==> src/rtl/rave_ooo_pkg.sv <==
// Shared out-of-order core definitions.
//   PRW / ROBW : tag widths derived from the physical register file and ROB sizes.
//   bcast_t    : one result broadcast (dest phys reg, value, ROB entry). The same
//                struct is consumed by the reservation-station update inputs.
package rave_ooo_pkg;

  localparam int XLEN          = 32;
  localparam int PHYS_REG_SIZE = 256;
  localparam int ROB_SIZE      = 265;
  localparam int PRW           = $clog2(PHYS_REG_SIZE);
  localparam int ROBW          = $clog2(ROB_SIZE);

  typedef struct packed {
    logic [PRW-1:0]  preg;
    logic [XLEN-1:0] val;
    logic [ROBW-1:0] rob;
  } bcast_t;

endpackage

==> src/rtl/bcast_src_fifo.sv <==
// Per-source completion buffer: small synchronous FIFO of bcast_t.
//   clk, rst    : clock, synchronous active-high reset
//   flush       : synchronous clear of all entries (push ignored that cycle)
//   push/push_data : write one entry (caller guarantees not full)
//   pop         : drop the head entry (caller guarantees not empty)
//   head        : current head entry, valid while empty=0
//   empty/count : occupancy, count never exceeds DEPTH
module bcast_src_fifo
  import rave_ooo_pkg::*;
#(
  parameter int DEPTH = 2
) (
  input  logic                   clk,
  input  logic                   rst,
  input  logic                   flush,
  input  logic                   push,
  input  bcast_t                 push_data,
  input  logic                   pop,
  output bcast_t                 head,
  output logic                   empty,
  output logic [$clog2(DEPTH):0] count
);

  localparam int PW = $clog2(DEPTH);
  localparam int CW = PW + 1;

  bcast_t        mem_q [DEPTH];
  bcast_t        mem_d [DEPTH];
  logic [PW-1:0] wr_ptr_q, wr_ptr_d;
  logic [PW-1:0] rd_ptr_q, rd_ptr_d;
  logic [CW-1:0] count_q, count_d;

  always_comb begin
    mem_d    = mem_q;
    wr_ptr_d = wr_ptr_q;
    rd_ptr_d = rd_ptr_q;
    count_d  = count_q;
    if (flush) begin
      wr_ptr_d = '0;
      rd_ptr_d = '0;
      count_d  = '0;
    end else begin
      // DEPTH is a power of two, so pointers wrap by natural overflow.
      if (push) begin
        mem_d[wr_ptr_q] = push_data;
        wr_ptr_d        = wr_ptr_q + PW'(1);
      end
      if (pop) begin
        rd_ptr_d = rd_ptr_q + PW'(1);
      end
      case ({push, pop})
        2'b10:   count_d = count_q + CW'(1);
        2'b01:   count_d = count_q - CW'(1);
        default: count_d = count_q;
      endcase
    end
  end

  always_ff @(posedge clk) begin
    if (rst) begin
      wr_ptr_q <= '0;
      rd_ptr_q <= '0;
      count_q  <= '0;
      // Cleared so the head is never X, keeping the broadcast outputs X-free.
      for (int i = 0; i < DEPTH; i++) begin
        mem_q[i] <= '0;
      end
    end else begin
      wr_ptr_q <= wr_ptr_d;
      rd_ptr_q <= rd_ptr_d;
      count_q  <= count_d;
      mem_q    <= mem_d;
    end
  end

  assign head  = mem_q[rd_ptr_q];
  assign empty = (count_q == '0);
  assign count = count_q;

endmodule

==> src/rtl/result_bcast_arb.sv <==
// Result/wakeup broadcast producer.
// Collects completions from NUM_SRC functional units (valid/ready), buffers each
// source in its own FIFO and round-robin arbitrates one registered broadcast per
// cycle onto update_valid/update_reg/update_val/update_rob.
//   clk, rst      : clock, synchronous active-high reset (overrides flush)
//   src_valid     : per-source completion valid
//   src_ready     : per-source FIFO has room (registered occupancy only)
//   src_reg/val/rob : packed per-source result fields, source i at [i*W +: W]
//   flush         : discard every buffered result, restart arbitration at source 0
//   update_*      : registered broadcast; data holds when no broadcast issues
module result_bcast_arb
  import rave_ooo_pkg::*;
#(
  parameter int NUM_SRC    = 4,
  parameter int FIFO_DEPTH = 2
) (
  input  logic                    clk,
  input  logic                    rst,
  input  logic [NUM_SRC-1:0]      src_valid,
  output logic [NUM_SRC-1:0]      src_ready,
  input  logic [NUM_SRC*PRW-1:0]  src_reg,
  input  logic [NUM_SRC*XLEN-1:0] src_val,
  input  logic [NUM_SRC*ROBW-1:0] src_rob,
  input  logic                    flush,
  output logic                    update_valid,
  output logic [PRW-1:0]          update_reg,
  output logic [XLEN-1:0]         update_val,
  output logic [ROBW-1:0]         update_rob
);

  localparam int RRW = $clog2(NUM_SRC);
  localparam int CW  = $clog2(FIFO_DEPTH) + 1;

  bcast_t             head_w  [NUM_SRC];
  logic [CW-1:0]      count_w [NUM_SRC];
  logic [NUM_SRC-1:0] empty_w;
  logic [NUM_SRC-1:0] push_w;
  logic [NUM_SRC-1:0] pop_w;

  logic               grant_valid;
  logic [RRW-1:0]     winner;
  logic [RRW-1:0]     cand;

  logic [RRW-1:0]     rr_ptr_q, rr_ptr_d;
  logic               update_valid_q, update_valid_d;
  bcast_t             upd_q, upd_d;

  genvar gi;
  generate
    for (gi = 0; gi < NUM_SRC; gi++) begin : g_src
      bcast_t in_w;
      assign in_w.preg = src_reg[gi*PRW +: PRW];
      assign in_w.val  = src_val[gi*XLEN +: XLEN];
      assign in_w.rob  = src_rob[gi*ROBW +: ROBW];

      // Ready comes from the registered count only: a pop this cycle does not
      // free a slot until the next cycle.
      assign src_ready[gi] = (count_w[gi] < CW'(FIFO_DEPTH));

      // Physical register 0 carries no wakeup: the handshake completes but the
      // result is never stored. Transfers in a flush cycle are discarded.
      assign push_w[gi] = src_valid[gi] & src_ready[gi] & ~flush & (in_w.preg != '0);
      assign pop_w[gi]  = grant_valid & (winner == RRW'(gi));

      bcast_src_fifo #(
        .DEPTH(FIFO_DEPTH)
      ) u_fifo (
        .clk      (clk),
        .rst      (rst),
        .flush    (flush),
        .push     (push_w[gi]),
        .push_data(in_w),
        .pop      (pop_w[gi]),
        .head     (head_w[gi]),
        .empty    (empty_w[gi]),
        .count    (count_w[gi])
      );
    end
  endgenerate

  // Round-robin search: first non-empty source at or after rr_ptr, wrapping.
  always_comb begin
    grant_valid = 1'b0;
    winner      = '0;
    cand        = rr_ptr_q;
    for (int k = 0; k < NUM_SRC; k++) begin
      if (!grant_valid && !empty_w[cand]) begin
        grant_valid = 1'b1;
        winner      = cand;
      end
      cand = (cand == RRW'(NUM_SRC - 1)) ? '0 : cand + RRW'(1);
    end
  end

  always_comb begin
    rr_ptr_d       = rr_ptr_q;
    update_valid_d = 1'b0;
    upd_d          = upd_q;
    if (flush) begin
      rr_ptr_d = '0;
    end else if (grant_valid) begin
      update_valid_d = 1'b1;
      upd_d          = head_w[winner];
      rr_ptr_d       = (winner == RRW'(NUM_SRC - 1)) ? '0 : winner + RRW'(1);
    end
  end

  always_ff @(posedge clk) begin
    if (rst) begin
      rr_ptr_q       <= '0;
      update_valid_q <= 1'b0;
      upd_q          <= '0;
    end else begin
      rr_ptr_q       <= rr_ptr_d;
      update_valid_q <= update_valid_d;
      upd_q          <= upd_d;
    end
  end

  assign update_valid = update_valid_q;
  assign update_reg   = upd_q.preg;
  assign update_val   = upd_q.val;
  assign update_rob   = upd_q.rob;

endmodule

==> config.mk <==
export PLATFORM = asap7
export DESIGN_NAME = result_bcast_arb
export DESIGN_NICKNAME = d
export VERILOG_FILES = /design/src/rtl/rave_ooo_pkg.sv /design/src/rtl/bcast_src_fifo.sv /design/src/rtl/result_bcast_arb.sv
export SDC_FILE = /design/constraint.sdc
export NUM_CORES = 1
export LEC_CHECK = 0
export BUFFER_PORTS_ARGS = -buffer_cell BUFx2_ASAP7_75t_R
export CORE_MARGIN = 0.5
export CORE_UTILIZATION = 55
export CORNER = TC
export CTS_CLUSTER_SIZE = 20
export DETAILED_ROUTE_END_ITERATION = 16
export PLACE_DENSITY_LB_ADDON = 0.3
export REMOVE_ABC_BUFFERS = 1
export SYNTH_ARGS = -nofsm -noshare
export SYNTH_HDL_FRONTEND = slang
export SYNTH_SLANG_ARGS = --single-unit
==> constraint.sdc <==
# times in ps, capacitances in fF
create_clock -name clk -period 390 [get_ports clk]
set_input_delay 19.5 -clock clk [delete_from_list [all_inputs] [get_ports clk]]
set_output_delay 19.5 -clock clk [all_outputs]
set_load 0.5 [all_outputs]
==> metrics.log, run 1 <==
INFO  metric yosys_register_bits = 460
INFO  metric hold_path_end = g_src[3].u_fifo.mem_q[2]$_SDFFE_PP0P_
INFO  metric finish.utilization = between 60% and 70%
INFO  metric via_count = ~28000
INFO  metric fp.coreArea = 581.3 um2
INFO  metric synthTopCellsByCount = 561 x OA211x2_ASAP7_75t_R, 468 x NAND2x1_ASAP7_75t_R, 460 x DFFHQNx1_ASAP7_75t_R, 243 x INVx1_ASAP7_75t_R, 173 x BUFx2_ASAP7_75t_R
INFO  metric timing_hold_violations_final = 0
INFO  metric syn_area = around 320 um2
INFO  metric clkTransAtPathRegs = approximately 19 ps
INFO  metric rrSetupSlack = ~7.3 ps
INFO  metric post_drt_wl_per_cell = between 2 and 2.5 um
INFO  metric net_switching = ~890 uW
INFO  metric gr-usage-all-layers = ~15%
INFO  metric placedCellCount = roughly 2700
INFO  metric min-delay-path-class = in -> reg
INFO  metric setup_slack_placement = 40.25 ps
INFO  metric design.final.nets = roughly 3600
INFO  metric post_synthesis_instance_total = around 2400
INFO  metric cts_inserted_buffers = 27
INFO  metric crit_path_end_kind = register
INFO  metric ant_nets = 0
INFO  metric drv_cap = 0
INFO  metric max-vdd-ir-drop = 3671 uV
INFO  metric netSwitchingFraction = a little over a quarter
INFO  metric critical_path_required = around 470 ps
INFO  metric cts_tree = built
INFO  metric placementRows = between 80 and 90
INFO  metric clkSinkCount = 460
INFO  metric floorplan.die_area = ~640 um2
INFO  metric combPwrFrac = between 20% and 30%
INFO  metric synth.largest_area_cell = DFFHQNx1_ASAP7_75t_R
INFO  metric post-route-drc-count = 0
INFO  metric reg2regPathDepth = 5
INFO  metric worst_slack = around 7.3 ps
INFO  metric drive_above_1_share = between 50% and 60%
INFO  metric number_of_warnings_reported_in_the_yosys_synthesis_log = 1
INFO  metric p_leak = 0.3933 uW
INFO  metric postRouteWirelength = between 8 and 9 mm
INFO  metric start_util = between 50% and 60%
INFO  metric status = finished, final reports clean
INFO  metric largest_net_degree_at_the_start_of_global_routing = around 130
INFO  metric synth_ff_type = DFFHQNx1_ASAP7_75t_R
INFO  metric seq_area_frac_synth = roughly two fifths
INFO  metric place.detailed.hpwl = ~5.4 mm
INFO  metric gpl.final_weighted_congestion = 0.5861
INFO  metric numPortBuffers = approximately 260
INFO  metric dieWidth = between 20 and 30 um
INFO  metric max_reg_flops = approximately 390
INFO  metric power.internal = about 2400 uW
INFO  metric tightestPinTransition = 260.8 ps
INFO  metric hold_path_startpoint = src_rob[29]
INFO  metric synthTopCellsByArea = DFFHQNx1_ASAP7_75t_R 41%, OA211x2_ASAP7_75t_R 20%, NAND2x1_ASAP7_75t_R 13%, AO21x1_ASAP7_75t_R 4.5%, BUFx2_ASAP7_75t_R 3.9%
INFO  metric reg2reg_from = g_src[0].u_fifo.count[1]$_SDFFE_PP0P_
INFO  metric detail_route.iter0.violations = around 700
INFO  metric worstSetupStartpointType = register
INFO  metric critical_path_peak_fanout = between 70 and 80
INFO  metric timing.clock.skew = 10.89 ps
INFO  metric r2r-end = update_val[18]$_SDFFE_PP0P_
INFO  metric critical_path_class = reg -> reg
INFO  metric die_h = 25.25 um
INFO  metric clockRootBuffer = BUFx8_ASAP7_75t_R
INFO  metric min_period = between 300 and 400 ps
INFO  metric crit_arrival = around 460 ps
INFO  metric final_max_slew_viol_count = 0
INFO  metric synth.lib_cells_used.distinct = 36
INFO  metric via_per_inst = 7.728
INFO  metric syn_to_final_growth = 25.24%
INFO  metric final_min_period_over_clock_period = between 90% and 100%
INFO  metric top_level_ports = 257
INFO  metric grt_pass1_wl = ~13 mm
INFO  metric insertion_delay = 101 ps
INFO  metric share_seq_of_total_power = about 48%
INFO  metric num_antenna_cells = 0
INFO  metric synth_area_per_cell = about 0.13 um2
INFO  metric finish.cell_count_without_fillers = about 3600
INFO  metric rsz_0062_raised_after_global_routing = false
INFO  metric power.share.clock = roughly 30%
INFO  metric grt_pass1_vias = roughly 24000
INFO  metric synth-async-reset-ratio = 0%
INFO  metric synth_most_common_cell = OA211x2_ASAP7_75t_R
INFO  metric grt_overflow = 0
INFO  metric pwr_density_cell = 8129 nW/um2
INFO  metric worst_hold_margin = around 2.9 ps
INFO  metric synth_largest_type_area_fraction = between 40 and 50%
INFO  metric max_flop_register = g_src.u_fifo.mem_q
INFO  metric fmaxAchievable = roughly 2600 MHz
INFO  metric max-clock-path-buffers = 3
INFO  metric cts_max_level = 1
INFO  metric holdPathStages = 5
INFO  metric cells_resized_by_post_cts_repair = 0
INFO  metric number_of_inserted_filler_cells_in_the_final_layout = between 2000 and 3000
INFO  metric final-setup-viol-count = 0
INFO  metric dr.pass1.iters = 4
INFO  metric power.total = around 3300 uW
INFO  metric slew_headroom = 18.49%
layer usage:
metal	routed length [um]	global-route usage, %
M7	11	0.1829
M6	0	0
M5	232	2.694
M4	1015	3.054
M3	4687	34.89
M2	2797	33.64
cell type report:
cell class / count / area (um2) / share of cell area (%)
multi-input combinational: 1505 / 159.0 / 39.25
sequential: 460 / 134.2 / 33.12
clock inverter: 3 / 0.3645 / 0.08998
timing repair buffer: 1137 / 86.52 / 21.36
clock buffer: 38 / 9.069 / 2.239
tap: 178 / 5.190 / 1.281
inverter: 244 / 10.79 / 2.663
worst max-delay path, stage by stage (launching register included):
cell,delay (ps)
DFFHQNx1_ASAP7_75t_R,74
NAND2x1_ASAP7_75t_R,27
OR4x1_ASAP7_75t_R,48
NAND2x1_ASAP7_75t_R,25
BUFx24_ASAP7_75t_R,35
OA31x2_ASAP7_75t_R,74
per-stage QoR:
stage	setup TNS, ps	area [um2]
finish	0	405.1
global route	0	405.1
CTS	0	384.8
detailed placement	0	335.3
global placement	0	335.3
floorplan	-177572	303.8
cells in the final DEF, fill, tap and decap left out, drive strengths merged, types with 15 or more instances in the layout:
master     n
AND2      18
AND3      26
AO21     165
AOI21     42
BUF     1175
DFFHQN   460
INV      247
NAND2    475
NOR2      15
OA21      95
OA211    561
OA31      41
cells by family (layout without fill, tap and decap cells):
logic type | count (synthesis) | in the layout | share of synthesized area [%]
AO/OA/AOI/OAI | 924 | 924 | 32.87
AND/OR/NAND/NOR | 569 | 569 | 15.69
buffers and inverters | 475 | 1422 | 9.384
flip-flops | 460 | 460 | 41.47
XOR/XNOR | 12 | 12 | 0.5950
what timing repair did:
item                      CTS  global route
setup buffers               0             0
hold endpoints to repair  398           158
hold buffers              549           279
worst max path at each step:
stage | from | endpoint | slack, ps | cells past startpoint
finish | g_src[0].u_fifo.count[1]$_SDFFE_PP0P_ | update_val[18]$_SDFFE_PP0P_ | 7 | 5
global route | g_src[0].u_fifo.count[1]$_SDFFE_PP0P_ | update_val[3]$_SDFFE_PP0P_ | 14 | 5
CTS | g_src[3].u_fifo.count[1]$_SDFFE_PP0P_ | update_val[20]$_SDFFE_PP0P_ | 37 | 7
detailed placement | g_src[0].u_fifo.count[1]$_SDFFE_PP0P_ | update_val[20]$_SDFFE_PP0P_ | 40 | 7
global placement | g_src[0].u_fifo.count[1]$_SDFFE_PP0P_ | update_val[20]$_SDFFE_PP0P_ | 47 | 7
floorplan | rst | update_valid$_SDFF_PP0_ | -417 | 2
power by group through the flow:
stage               registers [uW]  clock network [uW]  logic (uW)
finish                        1570                 971         756
global route                  1570                1010         783
CTS                           1570                 967         700
detailed placement            1610                   0         611
global placement              1610                   0         605
floorplan                     1610                   0         459
Power figures use the tool's default switching activity.
==> run 2, diff against run 1 <==
--- a/config.mk
+++ b/config.mk
@@ -11,7 +11,7 @@
 export CORNER = TC
 export CTS_CLUSTER_SIZE = 20
 export DETAILED_ROUTE_END_ITERATION = 16
-export PLACE_DENSITY_LB_ADDON = 0.3
+export PLACE_DENSITY = 0.85
 export REMOVE_ABC_BUFFERS = 1
 export SYNTH_ARGS = -nofsm -noshare
 export SYNTH_HDL_FRONTEND = slang
==> metrics.log, run 2 (synthesized netlist as in run 1, its figures left out) <==
INFO  metric clkTransAtPathRegs = 20 ps (about the same)
INFO  metric drive_above_1_share = 56.87% (-0.43 points)
INFO  metric dr.pass1.iters = 5 (+1)
INFO  metric gr-usage-all-layers = 15.94% (+0.50 points)
INFO  metric clkSinkCount = 460 (unchanged)
INFO  metric cts_max_level = 1 (unchanged)
INFO  metric dpl-instance-area = 334.8 um2 (-0.16%)
INFO  metric most_used_cells_in_the_layout_excluding_fill_and_tap_cells = 1062 x BUFx2_ASAP7_75t_R, 561 x OA211x2_ASAP7_75t_R, 468 x NAND2x1_ASAP7_75t_R
INFO  metric insertion_delay = 100 ps (about the same)
INFO  metric post-route-drc-count = 0 (unchanged)
INFO  metric numPortBuffers = 256 (unchanged)
INFO  metric drv_cap = 0 (unchanged)
INFO  metric max-clock-path-buffers = 3 (unchanged)
INFO  metric final_min_period_over_clock_period = 95.90% (-2.2 points)
INFO  metric reg2regPathDepth = 7 (+2)
INFO  metric start_util = 55.64% (unchanged)
INFO  metric reg2reg_from = g_src[3].u_fifo.count[1]$_SDFFE_PP0P_
INFO  metric grt_pass1_wl = 13.09 mm (+2.7%)
INFO  metric crit_arrival = 460 ps (-2 ps)
INFO  metric grt_pass1_vias = 24710 (+1.7%)
INFO  metric ant_nets = 0 (unchanged)
INFO  metric timing.critical_path.slowest_stage_cell = DFFHQNx1_ASAP7_75t_R
INFO  metric critical_path.max_stage_delay = 72 ps (-3 ps)
INFO  metric fp.coreArea = 581.3 um2 (unchanged)
INFO  metric num_antenna_cells = 0 (unchanged)
INFO  metric largest_net_degree_at_the_start_of_global_routing = 119 (-4.8%)
INFO  metric timing.clock.skew = 11.33 ps (+0.4360 ps)
INFO  metric rrSetupSlack = 16 ps (+9 ps)
INFO  metric fmaxAchievable = 2674 MHz (+2.3%)
INFO  metric rsz_0062_raised_after_global_routing = false
INFO  metric timing_hold_violations_final = 0 (unchanged)
INFO  metric cts_setup_buffers = 0 (unchanged)
INFO  metric max_flop_register = g_src.u_fifo.mem_q
INFO  metric finalInstanceArea = 401.8 um2 (-0.82%)
INFO  metric worst_setup_path_endpoint = update_val[17]$_SDFFE_PP0P_
INFO  metric grt_overflow = 0 (unchanged)
INFO  metric crit_path_from = g_src[3].u_fifo.count[1]$_SDFFE_PP0P_
INFO  metric design.final.nets = 3537 (-1.1%)
INFO  metric path_cells = AND2x2, AO221x1, AO21x2, BUFx6f, OA211x2, OA21x2, OA31x2
INFO  metric floorplan.die_area = 637.6 um2 (unchanged)
INFO  metric finish.cell_count_without_fillers = 3531 (-0.95%)
INFO  metric crit_path_end_kind = register
INFO  metric final_common_cell = BUFx2_ASAP7_75t_R
INFO  metric number_of_hold_buffers_added_after_cts = 550 (+0.18%)
INFO  metric cts_tree = built
INFO  metric cells_resized_by_post_cts_repair = 0 (unchanged)
INFO  metric placedCellCount = 2698 (+0.074%)
INFO  metric min-delay-path-class = in -> reg
INFO  metric gpl.final_weighted_congestion = 0.6023 (+2.8%)
INFO  metric slew_headroom = 26.41% (+7.9 points)
INFO  metric power.total = 3305 uW (+0.37%)
INFO  metric critical_path_peak_fanout = 36 (-51%)
INFO  metric via_count = 28010 (+1.7%)
INFO  metric max-vdd-ir-drop = 3951 uV (+7.6%)
INFO  metric pwr_density_cell = 8226 nW/um2 (+1.2%)
INFO  metric critical_path_class = reg -> reg
INFO  metric status = finished, final reports clean
INFO  metric worstSetupStartpointType = register
INFO  metric detail_route.iter0.violations = 761 (+5.8%)
INFO  metric post_drt_wl_per_cell = 2.615 um (+6.6%)
INFO  metric final-setup-viol-count = 0 (unchanged)
INFO  metric clockRootBuffer = BUFx8_ASAP7_75t_R
INFO  metric via_per_inst = 7.931 (+2.6%)
INFO  metric r2r-end = update_val[17]$_SDFFE_PP0P_
INFO  metric postRouteWirelength = 9.232 mm (+5.6%)
INFO  metric placementRows = 89 (unchanged)
INFO  metric critical_path_required = 476 ps (+7 ps)
INFO  metric die_h = 25.25 um (unchanged)
INFO  metric top_level_ports = 257 (unchanged)
INFO  metric finish.utilization = 69.11% (-0.57 points)
INFO  metric p_leak = 0.3891 uW (-1.1%)
INFO  metric cts_inserted_buffers = 26 (-3.7%)
INFO  metric min_period = 374.0 ps (-8.630 ps)
INFO  metric max_reg_flops = 392 (unchanged)
INFO  metric syn_to_final_growth = 24.20%
INFO  metric dieWidth = 25.25 um (unchanged)
INFO  metric tightestPinTransition = 235.5 ps (-25.34 ps)
INFO  metric final_max_slew_viol_count = 0 (unchanged)
INFO  metric place.detailed.hpwl = 5.549 mm (+3.3%)
## run 2: cell types whose count changed in the layout (fill, tap and decap cells not counted), moves of 2 or more
cell                change
BUFx2_ASAP7_75t_R      -32
BUFx3_ASAP7_75t_R      +10
BUFx6f_ASAP7_75t_R      -8
INVx8_ASAP7_75t_R       -2
## run 2: final cells by class
cell class | instances | area, um2
clock buffer | 47 | 9.681
sequential | 460 | 134.2
timing repair buffer | 1097 | 82.93
inverter | 244 | 10.79
fill | 2544 | 179.6
tap | 178 | 5.190
multi-input combinational | 1505 | 159.0
## run 2: worst max-delay path: cells and delay by family (launching register included)
family / cells / cell delay, ps
buffers and inverters: 1 / 37
AO/OA/AOI/OAI: 5 / 193
flip-flops: 1 / 71
AND/OR/NAND/NOR: 1 / 42
## run 2: layer usage
metal	wire (um)	vias up	track usage [%]
M7	11	-	0.1742
M3	5028	2531	36.61
M5	422	2	3.922
M6	0	2	0
M1	-	10310	-
M4	1193	369	3.373
M2	2575	14800	32.75
## run 2: per-stage QoR
step / TNS (ps) / setup WS, ps / hold slack [ps]
finish: 0 / 15.98 / 3.111
global route: 0 / 10.89 / -0.1467
CTS: 0 / 33.40 / -45.23
detailed placement: 0 / 41.38 / 56.69
global placement: 0 / 48.74 / 56.35
floorplan: -177572 / -417.0 / 35.86
## run 2: worst min path at each step
stage / start / endpoint / slack, ps / cells past startpoint
after floorplan: rst / update_reg[0]$_SDFFE_PP0P_ / 36 / 2
final: src_val[29] / g_src[0].u_fifo.mem_q[87]$_SDFFE_PP0P_ / 3 / 5
after CTS: src_reg[12] / g_src[1].u_fifo.mem_q[45]$_SDFFE_PP0P_ / -45 / 2
after global placement: src_rob[5] / g_src[0].u_fifo.mem_q[54]$_SDFFE_PP0P_ / 56 / 2
after detailed placement: src_val[34] / g_src[1].u_fifo.mem_q[60]$_SDFFE_PP0P_ / 57 / 2
after global routing: src_val[32] / g_src[1].u_fifo.mem_q[9]$_SDFFE_PP0P_ / -0.1 / 5
## run 2: where the power goes
part / leakage [uW] / switching, uW / internal [uW]
logic: 0.272 / 347 / 406
registers: 0.102 / 57.5 / 1510
clock network: 0.0144 / 488 / 497
